===== src/rtl/nibble_seq_multiplier.sv =====
`default_nettype none
// ============================================================================
// Module   : nibble_seq_multiplier
// Purpose  : Sequential unsigned multiplier built around an external
//            combinational 4x4 multiplier. Each RUN cycle presents one
//            nibble pair on mul_a/mul_b. It takes the 8-bit product back on
//            mul_p in the same cycle and adds it, shifted into place, to a
//            2*OPW-bit accumulator. One operation takes N_NIBBLES^2 RUN
//            cycles.
// Ports    : clk, rst       - clock, asynchronous active-high reset
//            in_valid/ready - operand handshake (ready only in IDLE)
//            A_in, B_in     - OPW-bit unsigned operands
//            mul_a, mul_b   - nibbles driven to the 4x4 multiplier
//            mul_p          - 4x4 multiplier product (same-cycle return)
//            out_valid/ready- result handshake
//            Product        - 2*OPW-bit unsigned result
// Revision : 1.0 - initial release
// ============================================================================
module nibble_seq_multiplier #(
  parameter int N_NIBBLES = 2
) (
  input  logic                   clk,
  input  logic                   rst,
  input  logic                   in_valid,
  output logic                   in_ready,
  input  logic [4*N_NIBBLES-1:0] A_in,
  input  logic [4*N_NIBBLES-1:0] B_in,
  output logic [3:0]             mul_a,
  output logic [3:0]             mul_b,
  input  logic [7:0]             mul_p,
  output logic                   out_valid,
  input  logic                   out_ready,
  output logic [8*N_NIBBLES-1:0] Product
);

  localparam int c_OPW  = 4 * N_NIBBLES;
  localparam int c_RW   = 2 * c_OPW;
  localparam int c_NSQ  = N_NIBBLES * N_NIBBLES;
  localparam int c_IDXW = (c_NSQ > 1) ? $clog2(c_NSQ) : 1;
  localparam int c_NW   = (N_NIBBLES > 1) ? $clog2(N_NIBBLES) : 1;
  localparam int c_SHW  = $clog2(c_RW) + 1;

  localparam logic [c_IDXW-1:0] c_LAST  = c_IDXW'(c_NSQ - 1);
  localparam logic [c_NW-1:0]   c_NLAST = c_NW'(N_NIBBLES - 1);

  typedef enum logic [1:0] {
    S_IDLE = 2'd0,
    S_RUN  = 2'd1,
    S_DONE = 2'd2
  } state_t;

  state_t            r_state;
  state_t            w_state_nxt;

  logic [c_OPW-1:0]  r_a;
  logic [c_OPW-1:0]  r_b;
  logic [c_RW-1:0]   r_acc;
  logic [c_RW-1:0]   r_product;
  logic [c_IDXW-1:0] r_idx;
  // i/j nibble indices are tracked alongside idx (i = idx mod N,
  // j = idx div N) so no divider is needed for non-power-of-two N.
  logic [c_NW-1:0]   r_i;
  logic [c_NW-1:0]   r_j;
  logic              r_out_valid;

  logic              w_accept;
  logic              w_step;
  logic              w_last;
  logic              w_release;
  logic [c_SHW-1:0]  w_shamt;
  logic [c_RW-1:0]   w_addend;
  logic [c_RW-1:0]   w_sum;

  // --------------------------------------------------------------------------
  // State register
  // --------------------------------------------------------------------------
  always_ff @(posedge clk or posedge rst) begin
    if (rst) begin
      r_state <= S_IDLE;
    end else begin
      r_state <= w_state_nxt;
    end
  end

  // --------------------------------------------------------------------------
  // Next-state and outputs
  // --------------------------------------------------------------------------
  always_comb begin
    w_state_nxt = r_state;
    in_ready    = 1'b0;
    w_accept    = 1'b0;
    w_step      = 1'b0;
    w_last      = 1'b0;
    w_release   = 1'b0;
    mul_a       = 4'h0;
    mul_b       = 4'h0;
    case (r_state)
      S_IDLE: begin
        // in_ready must read low while reset is asserted, even though the
        // state register already sits in IDLE.
        in_ready = ~rst;
        if (in_valid && !rst) begin
          w_accept    = 1'b1;
          w_state_nxt = S_RUN;
        end
      end
      S_RUN: begin
        w_step = 1'b1;
        for (int k = 0; k < N_NIBBLES; k++) begin
          if (r_i == c_NW'(k)) mul_a = r_a[4*k +: 4];
          if (r_j == c_NW'(k)) mul_b = r_b[4*k +: 4];
        end
        if (r_idx == c_LAST) begin
          w_last      = 1'b1;
          w_state_nxt = S_DONE;
        end
      end
      S_DONE: begin
        if (out_ready) begin
          w_release   = 1'b1;
          w_state_nxt = S_IDLE;
        end
      end
      default: begin
        w_state_nxt = S_IDLE;
      end
    endcase
  end

  // --------------------------------------------------------------------------
  // Partial-product alignment: nibble pair (i,j) carries weight 16^(i+j).
  // The 8-bit product is zero-extended before shifting.
  // --------------------------------------------------------------------------
  always_comb begin
    w_shamt  = c_SHW'(4 * (int'(r_i) + int'(r_j)));
    w_addend = c_RW'(mul_p) << w_shamt;
    w_sum    = r_acc + w_addend;
  end

  // --------------------------------------------------------------------------
  // Datapath
  // --------------------------------------------------------------------------
  always_ff @(posedge clk or posedge rst) begin
    if (rst) begin
      r_a         <= '0;
      r_b         <= '0;
      r_acc       <= '0;
      r_idx       <= '0;
      r_i         <= '0;
      r_j         <= '0;
      r_product   <= '0;
      r_out_valid <= 1'b0;
    end else if (w_accept) begin
      r_a   <= A_in;
      r_b   <= B_in;
      r_acc <= '0;
      r_idx <= '0;
      r_i   <= '0;
      r_j   <= '0;
    end else if (w_step) begin
      r_acc <= w_sum;
      r_idx <= r_idx + 1'b1;
      if (r_i == c_NLAST) begin
        r_i <= '0;
        r_j <= r_j + 1'b1;
      end else begin
        r_i <= r_i + 1'b1;
      end
      if (w_last) begin
        r_product   <= w_sum;
        r_out_valid <= 1'b1;
      end
    end else if (w_release) begin
      // Product is intentionally left holding the last result.
      r_out_valid <= 1'b0;
    end
  end

  assign out_valid = r_out_valid;
  assign Product   = r_product;

endmodule
`default_nettype wire


===== config.mk =====
export PLATFORM = asap7
export DESIGN_NAME = nibble_seq_multiplier
export DESIGN_NICKNAME = d
export VERILOG_FILES = /design/src/rtl/nibble_seq_multiplier.sv
export SDC_FILE = /design/constraint.sdc
export NUM_CORES = 1
export LEC_CHECK = 0
export BUFFER_PORTS_ARGS = -buffer_cell BUFx2_ASAP7_75t_R
export CAP_MARGIN = 30
export CORE_MARGIN = 1
export CORE_UTILIZATION = 60
export CORNER = WC
export CTS_CLUSTER_DIAMETER = 25
export CTS_CLUSTER_SIZE = 30
export DETAILED_ROUTE_END_ITERATION = 8
export HOLD_SLACK_MARGIN = 5.0
export PLACE_DENSITY = 0.83
export SLEW_MARGIN = 20
export SYNTH_ARGS = -nofsm -noshare
export SYNTH_HDL_FRONTEND = slang
export SYNTH_SLANG_ARGS = --single-unit

===== constraint.sdc =====
# times in ps, capacitances in fF
create_clock -name clk -period 1220 [get_ports clk]
set_clock_uncertainty 5 [all_clocks]
set_input_delay 183 -clock clk [delete_from_list [all_inputs] [get_ports clk]]
set_output_delay 183 -clock clk [all_outputs]
set_load 1 [all_outputs]

===== asap7_excerpts/config.mk =====
# Excerpt of asap7/config.mk
# The design's config.mk overrides what is set with ?=.
export DONT_USE_CELLS          = *x1p*_ASAP7* *xp*_ASAP7*
export DONT_USE_CELLS          += SDF* ICG*
export IO_PLACER_H             ?= M4
export IO_PLACER_V             ?= M5
export MIN_ROUTING_LAYER       ?= M2
export MIN_CLK_ROUTING_LAYER   ?= M4
export MAX_ROUTING_LAYER       ?= M7

===== asap7_excerpts/tech.lef =====
# Excerpt of asap7/lef/asap7_tech_1x_201209.lef
LAYER M1
  TYPE ROUTING ;
  DIRECTION VERTICAL ;
  PITCH 0.036 ;
  WIDTH 0.018 ;
END M1
LAYER M2
  TYPE ROUTING ;
  DIRECTION HORIZONTAL ;
  WIDTH 0.018 ;
  PITCH 0.045 0.036 ;
END M2
LAYER M3
  TYPE ROUTING ;
  DIRECTION VERTICAL ;
  PITCH 0.036 ;
  WIDTH 0.018 ;
END M3
LAYER M4
  TYPE ROUTING ;
  DIRECTION HORIZONTAL ;
  PITCH 0.048 ;
  WIDTH 0.024 ;
END M4
LAYER M5
  TYPE ROUTING ;
  DIRECTION VERTICAL ;
  PITCH 0.048 ;
  WIDTH 0.024 ;
END M5
LAYER M6
  TYPE ROUTING ;
  DIRECTION HORIZONTAL ;
  PITCH 0.064 ;
  WIDTH 0.032 ;
END M6
LAYER M7
  TYPE ROUTING ;
  DIRECTION VERTICAL ;
  PITCH 0.064 ;
  WIDTH 0.032 ;
  TYPE ROUTING ;
  DIRECTION VERTICAL ;
END M7
# Excerpt of asap7/lef/asap7sc7p5t_28_R_1x_220121a.lef
SITE asap7sc7p5t
  CLASS CORE ;
  SIZE 0.054 BY 0.270 ;
END asap7sc7p5t

===== asap7_excerpts/setRC.tcl =====
# Excerpt of asap7/setRC.tcl
# kohm/um and fF/um, for estimates until the routed wires are extracted.
set_layer_rc -layer M2 -resistance 4.62311E-02 -capacitance 1.84542E-01
set_layer_rc -layer M3 -resistance 3.63251E-02 -capacitance 1.53955E-01
set_layer_rc -layer M4 -resistance 2.03083E-02 -capacitance 1.89434E-01
set_layer_rc -layer M5 -resistance 1.93005E-02 -capacitance 1.71593E-01
set_layer_rc -layer M6 -resistance 1.18619E-02 -capacitance 1.76146E-01
set_layer_rc -layer M7 -resistance 1.25311E-02 -capacitance 1.47030E-01
set_wire_rc -signal -resistance 3.23151E-02 -capacitance 1.73323E-01
set_wire_rc -clock -resistance 5.13971E-02 -capacitance 1.44549E-01

===== asap7_excerpts/cells.lib =====
/* An excerpt, not the whole library; the values are those that the flow read. It holds, for a
   selection of cell families, the type with the most instances after synthesis of run 1. It also
   covers part of the worst setup path after layout of run 1. Some of that path's arcs have their
   delay table, with only the index points near the path's slews and loads. Where several tables fit
   an arc's edges, the slowest sets its delay; tables that set no delay on this path are left out.
   All files have the units and conditions of the first. Everything else is left out. */
/* asap7/lib/NLDM/asap7sc7p5t_AO_RVT_SS_nldm_211120.lib.gz */
library (asap7sc7p5t_AO_RVT_SS_nldm_211120) {
  delay_model : table_lookup;
  capacitive_load_unit (1,ff);
  leakage_power_unit : "1pW";
  time_unit : "1ps";
  voltage_unit : "1V";
  nom_temperature : 100;
  nom_voltage : 0.63;
  operating_conditions (PVT_0P63V_100C) {
    process : 1;
    temperature : 100;
    voltage : 0.63;
  }
  lu_table_template (delay_template_7x7_x1) {
    variable_1 : input_net_transition;
    variable_2 : total_output_net_capacitance;
  }
  cell (AO21x1_ASAP7_75t_R) {
    area : 0.08748;
    leakage_power () {
      value : 1595.57;
    }
    pin (Y) {
      direction : output;
      function : "(A1 * A2) + (B)";
    }
    pin (A1) {
      direction : input;
      capacitance : 0.514506;
      rise_capacitance : 0.514506;
      fall_capacitance : 0.50706;
    }
    pin (A2) {
      direction : input;
      capacitance : 0.528252;
      rise_capacitance : 0.528014;
      fall_capacitance : 0.528252;
    }
    pin (B) {
      direction : input;
      capacitance : 0.529141;
      rise_capacitance : 0.525341;
      fall_capacitance : 0.529141;
    }
  }
  cell (AO32x1_ASAP7_75t_R) {
    area : 0.11664;
    pin (Y) {
      direction : output;
      function : "(A1 * A2 * A3) + (B1 * B2)";
      timing () {
        related_pin : "A3";
        timing_sense : positive_unate;
        timing_type : combinational;
        when : "(A1 * A2 * B1 * !B2)";
        cell_fall (delay_template_7x7_x1) {
          index_1 ("10, 20");
          index_2 ("1.44, 2.88");
          values ( \
            "51.251, 59.9809", \
            "53.771, 62.5539" \
          );
        }
      }
    }
    pin (A1) {
      direction : input;
      capacitance : 0.466978;
      rise_capacitance : 0.464106;
      fall_capacitance : 0.466978;
    }
    pin (A2) {
      direction : input;
      capacitance : 0.382854;
      rise_capacitance : 0.382854;
      fall_capacitance : 0.380172;
    }
    pin (A3) {
      direction : input;
      capacitance : 0.431154;
      rise_capacitance : 0.431154;
      fall_capacitance : 0.427334;
    }
    pin (B1) {
      direction : input;
      capacitance : 0.415392;
      rise_capacitance : 0.415392;
      fall_capacitance : 0.415157;
    }
    pin (B2) {
      direction : input;
      capacitance : 0.373094;
      rise_capacitance : 0.373094;
      fall_capacitance : 0.368904;
    }
  }
}
/* asap7/lib/NLDM/asap7sc7p5t_INVBUF_RVT_SS_nldm_220122.lib.gz */
library (asap7sc7p5t_INVBUF_RVT_SS_nldm_211120) {
  cell (INVx1_ASAP7_75t_R) {
    area : 0.04374;
    leakage_power () {
      value : 707.158;
    }
    pin (Y) {
      direction : output;
      function : "!A";
    }
    pin (A) {
      direction : input;
      capacitance : 0.578766;
      rise_capacitance : 0.578766;
      fall_capacitance : 0.578112;
    }
  }
}
/* asap7/lib/NLDM/asap7sc7p5t_OA_RVT_SS_nldm_211120.lib.gz */
library (asap7sc7p5t_OA_RVT_SS_nldm_211120) {
  cell (OA21x2_ASAP7_75t_R) {
    area : 0.10206;
    leakage_power () {
      value : 2495.68;
    }
    pin (Y) {
      direction : output;
      function : "(A1 * B) + (A2 * B)";
    }
    pin (A1) {
      direction : input;
      capacitance : 0.513005;
      rise_capacitance : 0.508331;
      fall_capacitance : 0.513005;
    }
    pin (A2) {
      direction : input;
      capacitance : 0.542924;
      rise_capacitance : 0.542924;
      fall_capacitance : 0.542145;
    }
    pin (B) {
      direction : input;
      capacitance : 0.531608;
      rise_capacitance : 0.531608;
      fall_capacitance : 0.525547;
    }
  }
}
/* asap7/lib/NLDM/asap7sc7p5t_SEQ_RVT_SS_nldm_220123.lib */
library (asap7sc7p5t_SEQ_RVT_SS_nldm_220123) {
  cell (DFFASRHQNx1_ASAP7_75t_R) {
    area : 0.37908;
    leakage_power () {
      value : 4004.39;
    }
    pin (QN) {
      direction : output;
      function : "IQN";
    }
    pin (CLK) {
      direction : input;
      capacitance : 0.433982;
      rise_capacitance : 0.433982;
      fall_capacitance : 0.433396;
    }
    pin (D) {
      direction : input;
      capacitance : 0.527811;
      rise_capacitance : 0.527811;
      fall_capacitance : 0.521693;
    }
    pin (RESETN) {
      direction : input;
      capacitance : 0.704025;
      rise_capacitance : 0.704025;
      fall_capacitance : 0.701066;
    }
    pin (SETN) {
      direction : input;
      capacitance : 1.02641;
      rise_capacitance : 1.02641;
      fall_capacitance : 1.0259;
    }
    ff (IQN,IQNN) {
      clear : "!SETN";
      clocked_on : "CLK";
      next_state : "!D";
      preset : "!RESETN";
    }
  }
}
/* asap7/lib/NLDM/asap7sc7p5t_SIMPLE_RVT_SS_nldm_211120.lib.gz */
library (asap7sc7p5t_SIMPLE_RVT_SS_nldm_211120) {
  lu_table_template (delay_template_7x7_x1) {
    variable_1 : input_net_transition;
    variable_2 : total_output_net_capacitance;
  }
  cell (AND2x2_ASAP7_75t_R) {
    area : 0.08748;
    pin (Y) {
      direction : output;
      function : "(A * B)";
      timing () {
        related_pin : "B";
        timing_sense : positive_unate;
        timing_type : combinational;
        cell_fall (delay_template_7x7_x1) {
          index_1 ("10, 20, 40, 80");
          index_2 ("1.44, 2.88, 5.76");
          values ( \
            "30.1334, 34.8366, 42.7967", \
            "33.7086, 38.4094, 46.3877", \
            "40.9098, 45.5245, 53.4123", \
            "52.0512, 57.0897, 65.2995" \
          );
        }
      }
    }
    pin (A) {
      direction : input;
      capacitance : 0.447496;
      rise_capacitance : 0.447496;
      fall_capacitance : 0.437154;
    }
    pin (B) {
      direction : input;
      capacitance : 0.490388;
      rise_capacitance : 0.489888;
      fall_capacitance : 0.490388;
    }
  }
  cell (FAx1_ASAP7_75t_R) {
    area : 0.20412;
    pin (CON) {
      direction : output;
      function : "(!A * !B) + (!A * !CI) + (!B * !CI)";
      timing () {
        related_pin : "B";
        timing_sense : negative_unate;
        timing_type : combinational;
        when : "(A * !CI)";
        cell_fall (delay_template_7x7_x1) {
          index_1 ("10, 20, 40");
          index_2 ("2.88, 5.76");
          values ( \
            "43.3284, 68.6762", \
            "46.5615, 71.9122", \
            "53.4669, 78.4952" \
          );
        }
      }
    }
    pin (SN) {
      direction : output;
      function : "(A * B * !CI) + (A * !B * CI) + (!A * B * CI) + (!A * !B * !CI)";
    }
    pin (A) {
      direction : input;
      capacitance : 1.68142;
      rise_capacitance : 1.68142;
      fall_capacitance : 1.67812;
    }
    pin (B) {
      direction : input;
      capacitance : 1.83977;
      rise_capacitance : 1.83875;
      fall_capacitance : 1.83977;
    }
    pin (CI) {
      direction : input;
      capacitance : 1.3961;
      rise_capacitance : 1.3915;
      fall_capacitance : 1.3961;
    }
  }
  cell (NAND2x1_ASAP7_75t_R) {
    area : 0.08748;
    leakage_power () {
      value : 1019.9;
    }
    pin (Y) {
      direction : output;
      function : "(!A) + (!B)";
      timing () {
        related_pin : "B";
        timing_sense : negative_unate;
        timing_type : combinational;
        cell_rise (delay_template_7x7_x1) {
          index_1 ("10, 20, 40");
          index_2 ("0.72, 1.44");
          values ( \
            "13.9611, 18.9133", \
            "17.548, 22.3197", \
            "23.1055, 29.3877" \
          );
        }
      }
    }
    pin (A) {
      direction : input;
      capacitance : 0.924899;
      rise_capacitance : 0.924899;
      fall_capacitance : 0.89242;
    }
    pin (B) {
      direction : input;
      capacitance : 0.924444;
      rise_capacitance : 0.924352;
      fall_capacitance : 0.924444;
    }
  }
  cell (OR2x2_ASAP7_75t_R) {
    area : 0.08748;
    pin (Y) {
      direction : output;
      function : "(A) + (B)";
      timing () {
        related_pin : "B";
        timing_sense : positive_unate;
        timing_type : combinational;
        cell_rise (delay_template_7x7_x1) {
          index_1 ("20, 40");
          index_2 ("1.44, 2.88");
          values ( \
            "30.8943, 36.2329", \
            "37.8395, 43.1584" \
          );
        }
      }
    }
    pin (A) {
      direction : input;
      capacitance : 0.473034;
      rise_capacitance : 0.464643;
      fall_capacitance : 0.473034;
    }
    pin (B) {
      direction : input;
      capacitance : 0.486821;
      rise_capacitance : 0.486821;
      fall_capacitance : 0.485815;
    }
  }
  cell (XOR2x2_ASAP7_75t_R) {
    area : 0.16038;
    pin (Y) {
      direction : output;
      function : "(A * !B) + (!A * B)";
      timing () {
        related_pin : "B";
        timing_sense : negative_unate;
        timing_type : combinational;
        when : "A";
        cell_rise (delay_template_7x7_x1) {
          index_1 ("10, 20, 40");
          index_2 ("1.44, 2.88, 5.76");
          values ( \
            "49.7618, 55.7399, 66.0487", \
            "53.2917, 59.2748, 69.5745", \
            "59.9333, 65.8999, 76.2168" \
          );
        }
      }
    }
    pin (A) {
      direction : input;
      capacitance : 0.847255;
      rise_capacitance : 0.783507;
      fall_capacitance : 0.847255;
    }
    pin (B) {
      direction : input;
      capacitance : 0.901156;
      rise_capacitance : 0.901156;
      fall_capacitance : 0.893152;
    }
  }
}

Word level (Yosys, flattened, before mapping)
Cells that the tools add are included.

operators by class
  div/mod/pow operators = 0
  bitwise gates (word level) = 2
  equality and inequality tests = 7
  reductions and logical operators = 10
  multiplexer cells = 29
  order comparisons = 0
  multipliers = 0
  shifts and indexed selects = 1
  $add $sub $neg = 5

operators by type and width
  operator                                               number
  two-way mux 16 bit                                     2
  two-way mux 1 bit                                      17
  adder 16 bit                                           1
  two-way mux 4 bit                                      4
  << shifter 8 x 4 -> 16 bit                             1
  two-way mux 2 bit                                      5
  AND reduction 3 bit                                    3
  inequality test 2 bit, second input constant           3
  one-hot mux 2 bit (3 select lines)                     1
  nonzero test 2 bit                                     3
  == test 2 bit, second input constant                   2
  adder 1 bit, second input constant                     2
  adder 1 x 1 -> 2 bit                                   1
  adder 2 x 1 -> 2 bit, second input constant            1
  == test 2 x 1 -> 1 bit, second input constant          1
  logical NOT 2 bit                                      1
  inequality test 2 x 1 -> 1 bit, second input constant  1
  NOT 1 bit                                              2
  AND reduction 2 bit                                    1
  logical AND 1 bit                                      1
  logical NOT 1 bit                                      1

storage, ports and cells
  word-level logic and storage cells = 63
  bits in read-only memories = 0
  bits in writable memories = 0
  register bits after elaboration = 55
  output and inout bits = 26
  bits in latches = 0
  bits of input ports = 28
  memories kept = 0

Depth between registers and ports, before layout
Gate-level depths: netlist of run 1.

  word-level depth = 6
  mapped depth = 17
  gate-level depth less buffers = 13

Worst setup path before layout of run 1
OpenSTA, ideal clock, no wires.

  path type = in2reg
  from = input port mul_p[0]
  to = register r_acc[12]
  slack = 388.0 ps
  library setup time = 33.0 ps
  arrival time = 794.1 ps
  buffers on the path = 3
  data required time = 1,182.0 ps
  cell stages on the path = 15
  path through = BUFx2 > NAND2x1 > OR2x2 > BUFx2 > FAx1 > OR2x2 > AO32x1 > AO221x1 > OA211x2 > OR4x1 > AND2x2 > AO21x1 > XOR2x2 > AO32x1 > BUFx3

between the ends
  cells in the longest elaborated chain, start to end = 4

RTL lines
  item                        line  text
  start, declared             30    input logic [7:0] mul_p,
  << shifter 8 x 4 -> 16 bit  136   w_addend = c_RW'(mul_p) << w_shamt;
  adder 16 bit                137   w_sum = r_acc + w_addend;
  two-way mux 16 bit          160   end else if (w_step) begin
  two-way mux 16 bit          153   end else if (w_accept) begin
  end signal, assigned        161   r_acc <= w_sum;
  end, declared               57    logic [c_RW-1:0] r_acc;

No other way between the ends. The select of a mux whose other input is x is not followed.
A chain may end at the register's enable or synchronous reset.

Worst setup path in the final report of run 1
  from = register r_j
  to = register r_acc[12]

between the ends
  cells in the longest elaborated chain, start to end = 5

RTL lines
  item                        line  text
  start, declared             63    logic [c_NW-1:0] r_j;
  start signal, assigned      165   r_j <= r_j + 1'b1;
  adder 1 x 1 -> 2 bit        135   w_shamt = c_SHW'(4 * (int'(r_i) + int'(r_j)));
  << shifter 8 x 4 -> 16 bit  136
  adder 16 bit                137
  two-way mux 16 bit          160
  two-way mux 16 bit          153

No other way between the ends. The select of a mux whose other input is x is not followed.

The excerpt's cells in the synthesized netlist of run 1
cells by type
  cell              number  area of all instances (µm²)
  DFFASRHQNx1       55      20.849
  INVx1             48      2.100
  NAND2x1           41      3.587
  AO21x1            34      2.974
  OA21x2            31      3.164
  AND2x2            19      1.662
  OR2x2             15      1.312
  AO32x1            5       0.583
  XOR2x2            3       0.481
  FAx1              1       0.204
  other types (32)  165     19.887
  all cells         417     56.804

Cell delays on the worst setup path of the routed design of run 1
Extracted parasitics: loads include the wires, and delays are computed at the effective capacitance, not at the whole load.

launch
  path type = reg2reg
  launch clock arrival = 86.4 ps

arc by arc
  cell         arc      edge in and out  wire delay to the input (ps)  input slew (ps)  fanout  load (fF)  arc delay (ps)  arrival at the output (ps)
  DFFASRHQNx1  CLK->QN  rise->fall       0.0                           73.4             2       1.50       112.0           198.4
  AND2x4       A->Y     fall->fall       0.0                           45.2             12      10.34      52.9            251.3
  NAND2x1      B->Y     fall->rise       1.6                           36.2             2       1.20       26.0            278.9
  OR2x2        B->Y     rise->rise       0.1                           31.8             2       2.52       38.9            317.9
  FAx1         B->CON   rise->fall       0.2                           25.4             5       3.68       55.4            373.4
  OR2x2        B->Y     fall->fall       0.3                           90.2             1       0.50       53.0            426.7
  AO32x1       A3->Y    fall->fall       0.0                           15.8             2       1.77       54.6            481.3
  AO221x1      B1->Y    fall->fall       0.2                           29.3             1       0.47       45.3            526.8
  OA211x2      C->Y     fall->fall       0.0                           16.4             2       1.37       58.7            585.6
  OR4x1        B->Y     fall->fall       0.2                           23.7             1       0.69       56.7            642.4
  AND2x2       B->Y     fall->fall       0.1                           21.6             3       2.24       36.8            679.3
  AO21x1       A1->Y    fall->fall       0.3                           19.7             1       0.94       35.2            714.8
  XOR2x2       B->Y     fall->rise       0.1                           17.3             2       1.37       52.0            766.9
  AO32x1       A3->Y    rise->rise       0.1                           19.3             1       0.60       35.5            802.5

end of the path
  arrival time = 802.5 ps
  data required time = 1,275.7 ps
  slack = 473.1 ps

==> results of run 1 <==
[worst min path at each step]
stage                      endpoint
after floorplan           r_acc[10]
after global placement     r_acc[6]
after detailed placement  r_acc[10]
after CTS                 r_acc[10]
after global routing       r_acc[6]
final                      r_acc[6]
[layout make-up]
cell class / count / share of cell area
clock inverters: 1 / 0.00138
flip-flops and latches: 55 / 0.329
inverters: 50 / 0.0357
multi-input cells: 276 / 0.485
well taps: 70 / 0.0323
repair buffers: 59 / 0.0680
clock buffers: 7 / 0.0101
tie cells: 55 / 0.0380
[worst max-delay path: stages, from the launching register on]
cell	delay [ps]
DFFASRHQNx1_ASAP7_75t_R	112
AND2x4_ASAP7_75t_R	53
NAND2x1_ASAP7_75t_R	26
OR2x2_ASAP7_75t_R	39
FAx1_ASAP7_75t_R	55
OR2x2_ASAP7_75t_R	53
AO32x1_ASAP7_75t_R	55
AO221x1_ASAP7_75t_R	45
OA211x2_ASAP7_75t_R	59
OR4x1_ASAP7_75t_R	57
AND2x2_ASAP7_75t_R	37
AO21x1_ASAP7_75t_R	35
XOR2x2_ASAP7_75t_R	52
AO32x1_ASAP7_75t_R	36
[cell usage in the layout (no fill, tap or decap), types with 9 or more instances in the layout]
master and instances:
NOR2x1_ASAP7_75t_R 9, OA21x2_ASAP7_75t_R 31, NAND2x1_ASAP7_75t_R 41, DFFASRHQNx1_ASAP7_75t_R 55
AND3x1_ASAP7_75t_R 10, INVx1_ASAP7_75t_R 47, OR3x1_ASAP7_75t_R 11, TIEHIx1_ASAP7_75t_R 55
BUFx2_ASAP7_75t_R 65, AO21x1_ASAP7_75t_R 34, OA211x2_ASAP7_75t_R 11, OR2x2_ASAP7_75t_R 15
XNOR2x2_ASAP7_75t_R 24, AND2x2_ASAP7_75t_R 19
[synth_stat cells, types with 8 or more instances]
| cell | n |
|---|---|
| DFFASRHQNx1_ASAP7_75t_R | 55 |
| NOR2x1_ASAP7_75t_R | 9 |
| INVx1_ASAP7_75t_R | 48 |
| AND3x1_ASAP7_75t_R | 10 |
| OR2x2_ASAP7_75t_R | 15 |
| AO21x1_ASAP7_75t_R | 34 |
| OR3x1_ASAP7_75t_R | 11 |
| BUFx2_ASAP7_75t_R | 28 |
| OA21x2_ASAP7_75t_R | 31 |
| OAI21x1_ASAP7_75t_R | 8 |
| AOI21x1_ASAP7_75t_R | 8 |
| NAND2x1_ASAP7_75t_R | 41 |
| OA211x2_ASAP7_75t_R | 11 |
| XNOR2x2_ASAP7_75t_R | 24 |
| AND2x2_ASAP7_75t_R | 19 |
[report_power, final]
part / internal (W) / switching (W)
Sequential: 0.0000703 / 0.0000145
Combinational: 0.000104 / 0.000101
Clock: 0.00000702 / 0.0000128
Total: 0.000181 / 0.000128
[cell families (layout without fill, tap and decap cells)]
group                    after synthesis  count (layout)
AND/OR/NAND/NOR                      114             114
other                                  1              55
AO/OA/AOI/OAI                        125             125
flip-flops                            55              55
XOR/XNOR                              31              31
adder cells (fa/ha/maj)                6               6
buffers and inverters                 85             117
[sequential cells by signal (all words and copies together), names as in the netlist]
signal     count
Product       16
r_acc         16
r_a            8
r_b            8
r_idx          2
r_state        2
out_valid      1
r_i            1
r_j            1
[metrics by stage]
stage	util	hold slack (ps)	power [W]	instance area (um^2)	setup slack, ps
2_1_floorplan	-	87.3	0.000273	59.2	388
6_report	0.693	93.5	0.000310	63.3	473
3_5_place_dp	0.685	95.6	0.000290	62.6	408
3_3_place_gp	0.685	94.3	0.000287	62.6	417
4_1_cts	0.693	93.6	0.000310	63.3	475
5_1_grt	0.693	97.9	0.000322	63.3	451
[per-layer routing]
metal / GRT usage / up-vias / share of wire
M7: 0 / - / 0
M6: 0 / 0 / 0
M5: 0.0243 / 0 / 0.036
M4: 0.0209 / 37 / 0.096
M3: 0.193 / 226 / 0.50
M2: 0.215 / 2173 / 0.37
M1: - / 1491 / -
==> flow_results.org, run 1 <==
** Outcome
- Outcome :: completed

** Worst setup path
- Critical Path End Type :: flip-flop
- Data on the critical path is required at its endpoint by between 1000 and 1500 ps.
- STA classifies the critical path startpoint as a flip-flop.
- Kind of critical path :: reg -> reg
- In this run the register-to-register setup slack is 473 ps.
- In this run the critical register-to-register path is launched from r_j.
- The critical path ends at r_acc[12].
- Arrival time of data at the critical path endpoint :: 803 ps
- The worst register-to-register path ends at r_acc[12].
- R2r worst-path depth :: 13
- Of all nets on the critical path, the largest fanout is 12.
- Tracing the worst setup path back leads to its startpoint at r_j.

** Timing
- Of the available clock period, the critical path in the final layout requires 0.612.
- Slew Limit Fails :: 0
- Measured against its own limit, the worst slew margin works out to 0.384.
- Unrepaired setup endpoints after global routing :: false
- Based on the critical path, the design can be clocked at up to about 1300 MHz.
- Final-report setup violation count :: 0
- Slew at the pin closest to its max-slew limit :: a little under 200 ps
- Count of final hold-check violations :: 0
- Post-route minimum period :: 747 ps
- Aggregate negative setup slack :: 0 ps

** Clocking
- Number of H-tree branching levels :: 2
- Worst-path clk slew :: between 70 and 80 ps
- Cts hold-fix bufs :: 0
- The clock passes through at most 2 buffers.
- The number of clock buffers added by TritonCTS is 5.
- Later-pin clock latency in the skew report :: just under 90 ps
- TritonCTS built the clock tree.
- Counting every sink on the clock net gives 55.
- After clock tree synthesis, the repair step resized 0 gates.
- Root buffer cell :: BUFx2_ASAP7_75t_R
- Buffer count from post-CTS setup fixing :: 0

** Yosys
- In this run, distinct cell masters in the synthesized netlist total 42.
- In the synthesized netlist the dominant register cell turns out to be DFFASRHQNx1_ASAP7_75t_R.
- Top-area cell type share of the netlist area :: 0.367
- Of the total synthesized cell area, the portion taken by AND, OR, NAND and NOR gates is 0.181.
- In this run the mean area of a mapped cell was about 0.14 um^2.
- Ranked by total cell area, the synthesized netlist is headed by DFFASRHQNx1_ASAP7_75t_R (37%), XNOR2x2_ASAP7_75t_R (6.8%), NAND2x1_ASAP7_75t_R (6.3%), OA21x2_ASAP7_75t_R (5.6%), AO21x1_ASAP7_75t_R (5.2%).
- Cell type with the highest aggregate area in the netlist :: DFFASRHQNx1_ASAP7_75t_R
- For this run, asynchronously set or reset flops after synthesis account for 1.00.
- Summing every instance area after synthesis gives between 50 and 60 um^2.
- Adder-cell area share of the yosys netlist :: 0.0151
- Count of synthesis-stage warnings from yosys :: 1
- Sequential cell area fraction in the yosys report :: 0.367
- Gate count of the mapped netlist :: 417
- The post-synthesis compound-gate area fraction was 0.256.
- After synthesis, the largest family of logic cells by area is compound AO/OA/AOI/OAI gates.
- Synthesis inferred 55 register bits.
- Of the total synthesized cell area, the portion taken by XOR and XNOR cells is 0.0886.

** Power
- For this design the static power due to leakage is around 580 nW.
- Power spread over the standard cell area amounts to 4900 nW/um^2.
- Highest ir drop seen on vdd :: around 0.0017 V

** Route
- Detail Route M4 WL :: 97 um
- The detailed router finished its first iteration with between 60 and 70 violations.
- Using the TritonRoute via totals, the vias-per-cell ratio works out to 6.85.
- The detailed router put a total of between 300 and 400 um of wire on M2.
- Total length of routed wires :: around 1000 um
- The pre-antenna-repair detailed-routing pass consisted of 4 iterations.
- Routed wirelength normalized by instance count :: 1.77 um
- Across all layers, the routed design uses between 3000 and 4000 vias.
- In the routed design, unresolved DRC markers number 0.
- In this run the remaining antenna-violating nets after routing total 0.
- After detailed routing, the M3 layer carries slightly above 500 um of wire.

** Cells and area
- Share of cells above drive strength 1 :: 0.376
- After the flow finishes, the layout carries non-filler instances totaling approximately 570.
- Area Overhead vs Synth :: 11.4%
- Summing all multi-input logic gate instances after layout gives between 30 and 40 um^2.
- Filler cell count :: 505
- FF+latch area :: 20.8 um^2
- The number of antenna diodes in the final layout is 0.
- Nets :: ~530

** Die
- DIE AREA :: roughly 140 um^2
- Starting density of the core :: 0.622
- During I/O placement, the number of pins put on the boundary was 54.
- Die outline width :: between 10 and 15 um
- Area of the core :: between 90 and 100 um^2
- Vert. Die Dim :: roughly 12 um
- Cell Rows :: 35

** Place
- Port bufs :: 53
- The number of placed instances, taps included, is roughly 570.
- At the end of routability-driven placement, the weighted congestion stood at roughly 0.60.
- The HPWL after detailed placement is slightly below 800 um.

** Global routing
- After global routing the overflow that remains totals 0.
- Vias in the first global route :: around 3700
- The first global-routing pass estimated between 1500 and 2000 um of wire.
- For this run, the total global-route usage over all layers was measured as 0.0928.
- Largest net degree at the start of global routing :: 30

** Hold path
- Worst hold path type :: reg -> reg
- Counting instances, the worst hold path has a depth of 1.
- Startpoint of the tightest hold check path :: r_acc[6]

** Run
- Across the run, the number of max-cap violations was 0.
Note: power is estimated with default switching activity, not from simulation.
==> inputs of run 2 (changes only) <==
CORE_UTILIZATION = 53   (was 60)
PLACE_DENSITY = 0.78   (was 0.83)
clock period = 655 ps   (was 1220 ps; I/O delays follow)
==> flow_results.org, run 2 (synthesis results as in run 1) <==
** Clocking
- The number of sinks on the clock net came to 55 (unchanged).
- Num CTS Buffers :: 5 (unchanged)
- Later-pin clock latency in the skew report :: 93 ps (was 88 ps)
- Worst-path clk slew :: 80 ps (was 73 ps)
- The maximum count of clock buffers along a single path is 2 (unchanged).
- CTS tree :: built (unchanged)
- The root buffer cell was BUFx2_ASAP7_75t_R (unchanged).
- Number of H-tree branching levels :: 2 (unchanged)

** Timing
- Max frequency :: 1430 MHz (was 1340 MHz)
- Final setup margin :: -42.4 ps (was 473 ps)
- The post-route minimum period was 697 ps (was 747 ps).
- The final period utilization is 1.06 (was 0.612).
- The number of failing setup endpoints in the final timing report came to 9 (was 0).
- Slew Limit Fails :: 0 (unchanged)
- Unrepaired setup endpoints after global routing :: true (was false)
- The final sum of negative setup slack was -185 ps (was 0 ps).
- The number of hold violations in the final report was 0 (unchanged).
- Worst slew margin relative to its limit :: 0.331 (was 0.384)
- Slew at the pin closest to its max-slew limit :: 214 ps (was 197 ps)

** Worst setup path
- The launch instance of the worst register-to-register path is r_i (was r_j).
- Arrival time of data at the critical path endpoint :: 758 ps (was 803 ps)
- Required time of the critical path :: 715 ps (was 1276 ps)
- Critical Path End Type :: flip-flop (unchanged)
- The element type at the critical path start is a flip-flop (unchanged).
- Kind of critical path :: reg -> reg (unchanged)
- Origin of the worst setup path :: r_i (was r_j)
- Largest driver fanout on the critical path :: 5 (was 12)

** Cells and area
- The count of inserted antenna diode cells was 0 (unchanged).
- FF+latch area :: 20.8 um^2 (unchanged)
- Top library cells by usage in the layout, fill and taps aside :: BUFx2_ASAP7_75t_R (73), DFFASRHQNx1_ASAP7_75t_R (55), TIEHIx1_ASAP7_75t_R (55) (was BUFx2_ASAP7_75t_R (65), DFFASRHQNx1_ASAP7_75t_R (55), TIEHIx1_ASAP7_75t_R (55))
- The final cell count without fillers came to 591 (was 573).
- Share of cells above drive strength 1 :: 0.392 (was 0.376)
- Area Overhead vs Synth :: 13.5% (was 11.4%)
- The layout filler cell count is 604 (was 505).
- Nets :: 543 (was 531)
- Area taken by multi-input logic gates :: 30.8 um^2 (was 30.7 um^2)
- The commonest non-fill, non-tap cell in the layout was BUFx2_ASAP7_75t_R (unchanged).

** Power
- The combinational group share of total power came to 0.665 (was 0.662).
- The sequential group share of total power was 0.270 (was 0.274).
- Clock share of power :: 0.066 (was 0.064)
- Leakage :: 600 nW (was 581 nW)
- Internal cell power :: 0.000343 W (was 0.000181 W)
- The net switching share of the total power was 0.413 (about the same).
- The power per standard cell area came to 9080 nW/um^2 (was 4900 nW/um^2).
- The net switching power was 0.000242 W (was 0.000128 W).
- The peak supply drop came to 0.00323 V (was 0.00170 V).

** Global routing
- The aggregate global-route resource usage is 0.0865 (was 0.0928).
- Vias in the first global route :: 3720 (was 3659)
- M4 Usage GRT :: 0.0278 (was 0.0209)
- M2 Resource Use GR :: 0.190 (was 0.215)
- The pin count of the biggest net entering global routing was 33 (was 30).
- Global-route wire length before repair :: 1700 um (was 1680 um)
- The sum of overflow across all layers after global routing was 0 (unchanged).
- Most used routing layer in global routing :: M2 (unchanged)
- GR Util M3 :: 0.183 (was 0.193)

** Route
- Vias post-DR :: 4011 (was 3927)
- M3 routed WL :: 548 um (was 504 um)
- The number of routed nets with antenna violations was 0 (unchanged).
- The sum of routed wire length over all layers is 1070 um (was 1010 um).
- The via density per instance came to 6.79 (was 6.85).
- Detail Route M4 WL :: 106 um (was 97 um)
- Number of iterations in the first detailed-routing pass :: 4 (unchanged)
- DRC violation total after the first TritonRoute iteration :: 75 (was 68)
- Remaining design rule violation count :: 0 (unchanged)
- Routed wirelength normalized by instance count :: 1.81 um (was 1.77 um)
- The routed length on M2 is 387 um (was 374 um).

** Die
- Area of the core :: 106 um^2 (was 91.3 um^2)
- Cell Rows :: 38 (was 35)
- The overall die area is 153 um^2 (was 138 um^2).
- Starting density of the core :: 0.537 (was 0.622)
- Die outline width :: 12.4 um (was 11.7 um)
- The height of the die came to 12.4 um (was 11.7 um).
- I/O pin total :: 54 (unchanged)

** Run
- Max-cap violations :: 0 (unchanged)

** Place
- The weighted congestion at the end of routability-driven global placement came to 0.585 (was 0.599).
- The setup slack after placement is -25.5 ps (was 408 ps).
- Placed cell count :: 579 (was 565)
- Detail Placement HPWL :: 811 um (was 780 um)
- Port bufs :: 53 (unchanged)

** Hold path
- Worst hold path type :: in -> async (was reg -> reg)

** Outcome
- Outcome: finished with violations (was completed).
- Failing checks :: negative setup slack
run 2: cell types whose count changed in the layout (fill, tap and decap cells not counted), sizes merged:
| cell | previous run | this run |
|---|---|---|
| BUF | 66 | 77 |
| INV | 51 | 52 |
run 2: stage by stage:
stage          hold slack (ps)  utilization  power [W]  instance area (um^2)
5_1_grt                   7.46        0.609   0.000608                  64.5
2_1_floorplan             87.3            -   0.000508                  59.3
3_3_place_gp              92.0        0.599   0.000540                  63.4
3_5_place_dp              94.1        0.599   0.000545                  63.4
6_report                  7.07        0.609   0.000585                  64.5
4_1_cts                   9.56        0.608   0.000585                  64.4
run 2: final cells by class:
cell class / instances / area share
tap: 76 / 0.0344
multi-input combinational: 276 / 0.477
tie: 55 / 0.0373
inverter: 50 / 0.0351
clock buffer: 6 / 0.00882
timing repair buffer: 71 / 0.0810
clock inverter: 2 / 0.00271
sequential: 55 / 0.323
run 2: repair_timing:
action                                  CTS  global route
pin swaps                                 1             1
endpoints found under the setup margin   12            15
hold buffers                              0             0
setup buffers                             3             1
resized for setup                         0             1
run 2: path summary, 6_finish.rpt:
path	cells after the start	endpoint	slack [ps]
setup / recovery	13	r_acc[12]	-42
hold / removal	2	Product[1]	7
setup reg to reg	13	r_acc[12]	-42
hold reg to reg	1	r_acc[6]	90
max in group asynchronous	3	r_state[1]	451
min in group clk	2	r_b[0]	15
run 2: metal layers:
metal	share of wire	vias to the layer above
M1	-	1516
M2	0.36	2217
M3	0.51	241
M4	0.099	37
M5	0.028	0
M6	0	0
M7	0	-
run 2: critical path, stage by stage (launching register included):
cell and delay (ps):
DFFASRHQNx1_ASAP7_75t_R 116, AND2x4_ASAP7_75t_R 43, NAND2x2_ASAP7_75t_R 17, OR2x2_ASAP7_75t_R 34, FAx1_ASAP7_75t_R 49, OR2x2_ASAP7_75t_R 49
AO32x1_ASAP7_75t_R 46, AO221x1_ASAP7_75t_R 45, OA211x2_ASAP7_75t_R 57, OR4x1_ASAP7_75t_R 53, AND2x2_ASAP7_75t_R 38, AO21x1_ASAP7_75t_R 34
XOR2x2_ASAP7_75t_R 50, AO32x1_ASAP7_75t_R 35
run 2: power groups by stage:
stage	clock network [W]	registers, W	logic (W)
3_5_place_dp	0	0.000160	0.000385
5_1_grt	0.0000411	0.000161	0.000406
2_1_floorplan	0	0.000156	0.000352
3_3_place_gp	0	0.000160	0.000380
6_report	0.0000384	0.000158	0.000389
4_1_cts	0.0000387	0.000158	0.000389
==> inputs of run 3 (changes only) <==
CTS_CLUSTER_SIZE = 25   (was 30)
REMOVE_ABC_BUFFERS = 1   (was not set)
==> flow_results.org, run 3 (synthesis results as in run 1) <==
** Outcome
- Outcome: finished with violations (unchanged).
- Failing checks: negative setup slack (unchanged).

** Timing
- Slew at the pin closest to its max-slew limit :: 164 ps (was 214 ps)
- Worst slew margin relative to its limit :: 0.489 (was 0.331)
- Count of final hold-check violations :: 0 (unchanged)
- Final-report setup violation count :: 12 (was 9)
- Unrepaired setup endpoints after global routing: true (unchanged).
- Final setup margin :: -46.1 ps (was -42.4 ps)
- The top achievable clock speed came to 1430 MHz (about the same).
- Post-route minimum period :: 701 ps (was 697 ps)
- The max-slew violation count came to 0 (unchanged).
- Final hold slack :: 20.9 ps (was 7.07 ps)
- Portion of the clock cycle consumed by the worst path in the final layout :: 1.07 (was 1.06)

** Worst setup path
- The highest fanout seen on the critical path was 5 (unchanged).
- Combined buffer and inverter count along the critical path :: 0 (unchanged)
- Kind of critical path :: reg -> reg (unchanged)
- The family with the most delay on the worst path was simple AND/OR/NAND/NOR gates (unchanged).
- Cells traversed along the worst timing path: AND2x4 > NAND2x2 > OR2x2 > FAx1 > OR2x2 > AO32x1 > AO221x1 > OA211x2 > OR4x1 > AND2x2 > AO21x1 > XOR2x2 > AO32x1 (unchanged).
- Largest incremental delay on the critical path :: 113 ps (was 116 ps)
- Critical Path End Type :: flip-flop (unchanged)
- Launching element type of the critical path :: flip-flop (unchanged)
- Worst path slowest cell :: DFFASRHQNx1_ASAP7_75t_R (unchanged)
- Arrival time of data at the critical path endpoint :: 760 ps (was 758 ps)
- Required time of the critical path :: 713 ps (was 715 ps)

** Route
- Routed wirelength normalized by instance count :: 1.76 um (was 1.81 um)
- DRC violation total after the first TritonRoute iteration :: 96 (was 75)
- Number of iterations in the first detailed-routing pass :: 4 (unchanged)
- The total via count after detailed routing was 4035 (was 4011).
- Remaining antenna violation count :: 0 (unchanged)
- The DRC violation count after routing is 0 (unchanged).
- The via density per instance was 6.76 (was 6.79).
- The sum of routed wire length over all layers was 1050 um (was 1070 um).

** Power
- The combinational group share of total power is 0.668 (was 0.665).
- The power per standard cell area is 9100 nW/um^2 (was 9080 nW/um^2).
- The peak supply drop came to 0.00382 V (was 0.00323 V).
- Net switching share of the total power :: 0.408 (was 0.413)
- Clock share of power :: 0.066 (about the same)
- The net switching power was 0.000242 W (about the same).
- The internal portion of total power came to 0.000350 W (was 0.000343 W).
- The sequential group share of total power came to 0.266 (was 0.270).
- The leakage power of the design came to 612 nW (was 600 nW).

** Place
- Final weighted congestion in routability-driven placement :: 0.575 (was 0.585)
- Port bufs :: 53 (unchanged)
- The sum of net half-perimeters after detailed placement came to 789 um (was 811 um).
- DP Area :: 63.8 um^2 (was 63.4 um^2)

** Global routing
- Largest net degree at the start of global routing :: 56 (was 33)
- The aggregate global-route resource usage is 0.0856 (was 0.0865).
- The first-pass GRT wire length came to 1710 um (was 1700 um).
- The number of global-route vias before repair is 3751 (was 3720).
- The sum of overflow across all layers after global routing is 0 (unchanged).

** Die
- The site row count is 38 (unchanged).
- Starting density of the core :: 0.537 (unchanged)
- Vert. Die Dim :: 12.4 um (unchanged)
- I/O pin total :: 54 (unchanged)
- The die outline width came to 12.4 um (unchanged).
- Area of the core :: 106 um^2 (unchanged)
- The overall die area came to 153 um^2 (unchanged).

** Cells and area
- The commonest non-fill, non-tap cell in the layout is BUFx2_ASAP7_75t_R (unchanged).
- Share of cells above drive strength 1 :: 0.401 (was 0.392)
- Final core occ :: 0.615 (was 0.609)
- Number of antenna repair diodes :: 0 (unchanged)
- Top library cells by usage in the layout, fill and taps aside :: BUFx2_ASAP7_75t_R (77), DFFASRHQNx1_ASAP7_75t_R (55), TIEHIx1_ASAP7_75t_R (55) (was BUFx2_ASAP7_75t_R (73), DFFASRHQNx1_ASAP7_75t_R (55), TIEHIx1_ASAP7_75t_R (55))
- The number of nets in the final layout was 549 (was 543).
- Area Overhead vs Synth :: 14.7% (was 13.5%)
- The final instance area is 65.1 um^2 (was 64.5 um^2).

** Clocking
- Clock tree sinks :: 55 (unchanged)
- Worst-path clk slew :: 76 ps (was 80 ps)
- Maximum root-to-sink buffer count :: 2 (unchanged)
- The deepest level of the CTS H-tree came to 2 (unchanged).
- Root buffer cell :: BUFx2_ASAP7_75t_R (unchanged)
- Num CTS Buffers :: 5 (unchanged)
- The clock latency at the later pin of the worst-skew pair came to 90 ps (was 93 ps).
- CTS tree :: built (unchanged)

** Hold path
- Worst hold path type :: in -> reg (was in -> async)

** Run
- Max-cap violations :: 0 (unchanged)
run 3: what timing repair did:
action / 4_1_cts / 5_1_grt
endpoints found under the hold margin: 0 / 0
endpoints found under the setup margin: 13 / 15
pin swaps: 14 / 5
setup buffers: 4 / 1
resized for setup: 4 / 0
hold buffers: 0 / 0
run 3: metal layers:
metal  GRT usage  wire, um  vias to the layer above
M7             0         0                        -
M4        0.0275        96                       35
M2         0.186       381                     2255
M1             -         -                     1528
M5        0.0213        32                        0
M3         0.182       540                      217
M6             0         0                        0
run 3: final cells by class:
class	instances	area [um^2]
Tap cell	76	2.22
Timing Repair Buffer	77	5.77
Fill cell	598	40.7
Inverter	50	2.26
Clock buffer	7	0.714
Tie cell	55	2.41
Clock inverter	1	0.0875
Sequential cell	55	20.8
Multi-Input combinational cell	276	30.8
run 3: worst reg2reg max path: cells and delay by family (launching register included):
family          cells  stage delay, ps
fa+ha+maj           1              51
flops               1             113
compound gates      5             217
xor+xnor            1              51
simple gates        6             237
run 3: per-stage QoR:
| step | setup slack, ps | cells | setup TNS [ps] | total power [W] |
|---|---|---|---|---|
| 4_1_cts | -40.4 | 596 | -172 | 0.000593 |
| 5_1_grt | -61.8 | 597 | -422 | 0.000616 |
| 6_report | -46.1 | 597 | -207 | 0.000593 |
| 2_1_floorplan | -177 | 436 | -2320 | 0.000480 |
| 3_3_place_gp | -35.1 | 584 | -86.9 | 0.000543 |
| 3_5_place_dp | -46.8 | 584 | -137 | 0.000549 |
run 3: worst paths after layout:
check / from / endpoint / slack [ps] / cells after the start
worst max-delay path: r_i / r_acc[12] / -46 / 13
worst min-delay path: out_ready / r_state[1] / 21 / 3
worst max register to register: r_i / r_acc[12] / -46 / 13
worst min register to register: r_acc[6] / r_acc[6] / 90 / 1
max in group asynchronous: rst / Product[5] / 535 / 3
min in group asynchronous: rst / r_a[0] / 55 / 3
run 3: power by group through the flow:
stage               combinational (W)  sequential, W  clock (W)
floorplan                    0.000315       0.000165          0
global placement             0.000384       0.000160          0
detailed placement           0.000389       0.000160          0
CTS                          0.000395       0.000158  0.0000401
global route                 0.000414       0.000160  0.0000424
finish                       0.000396       0.000158  0.0000393
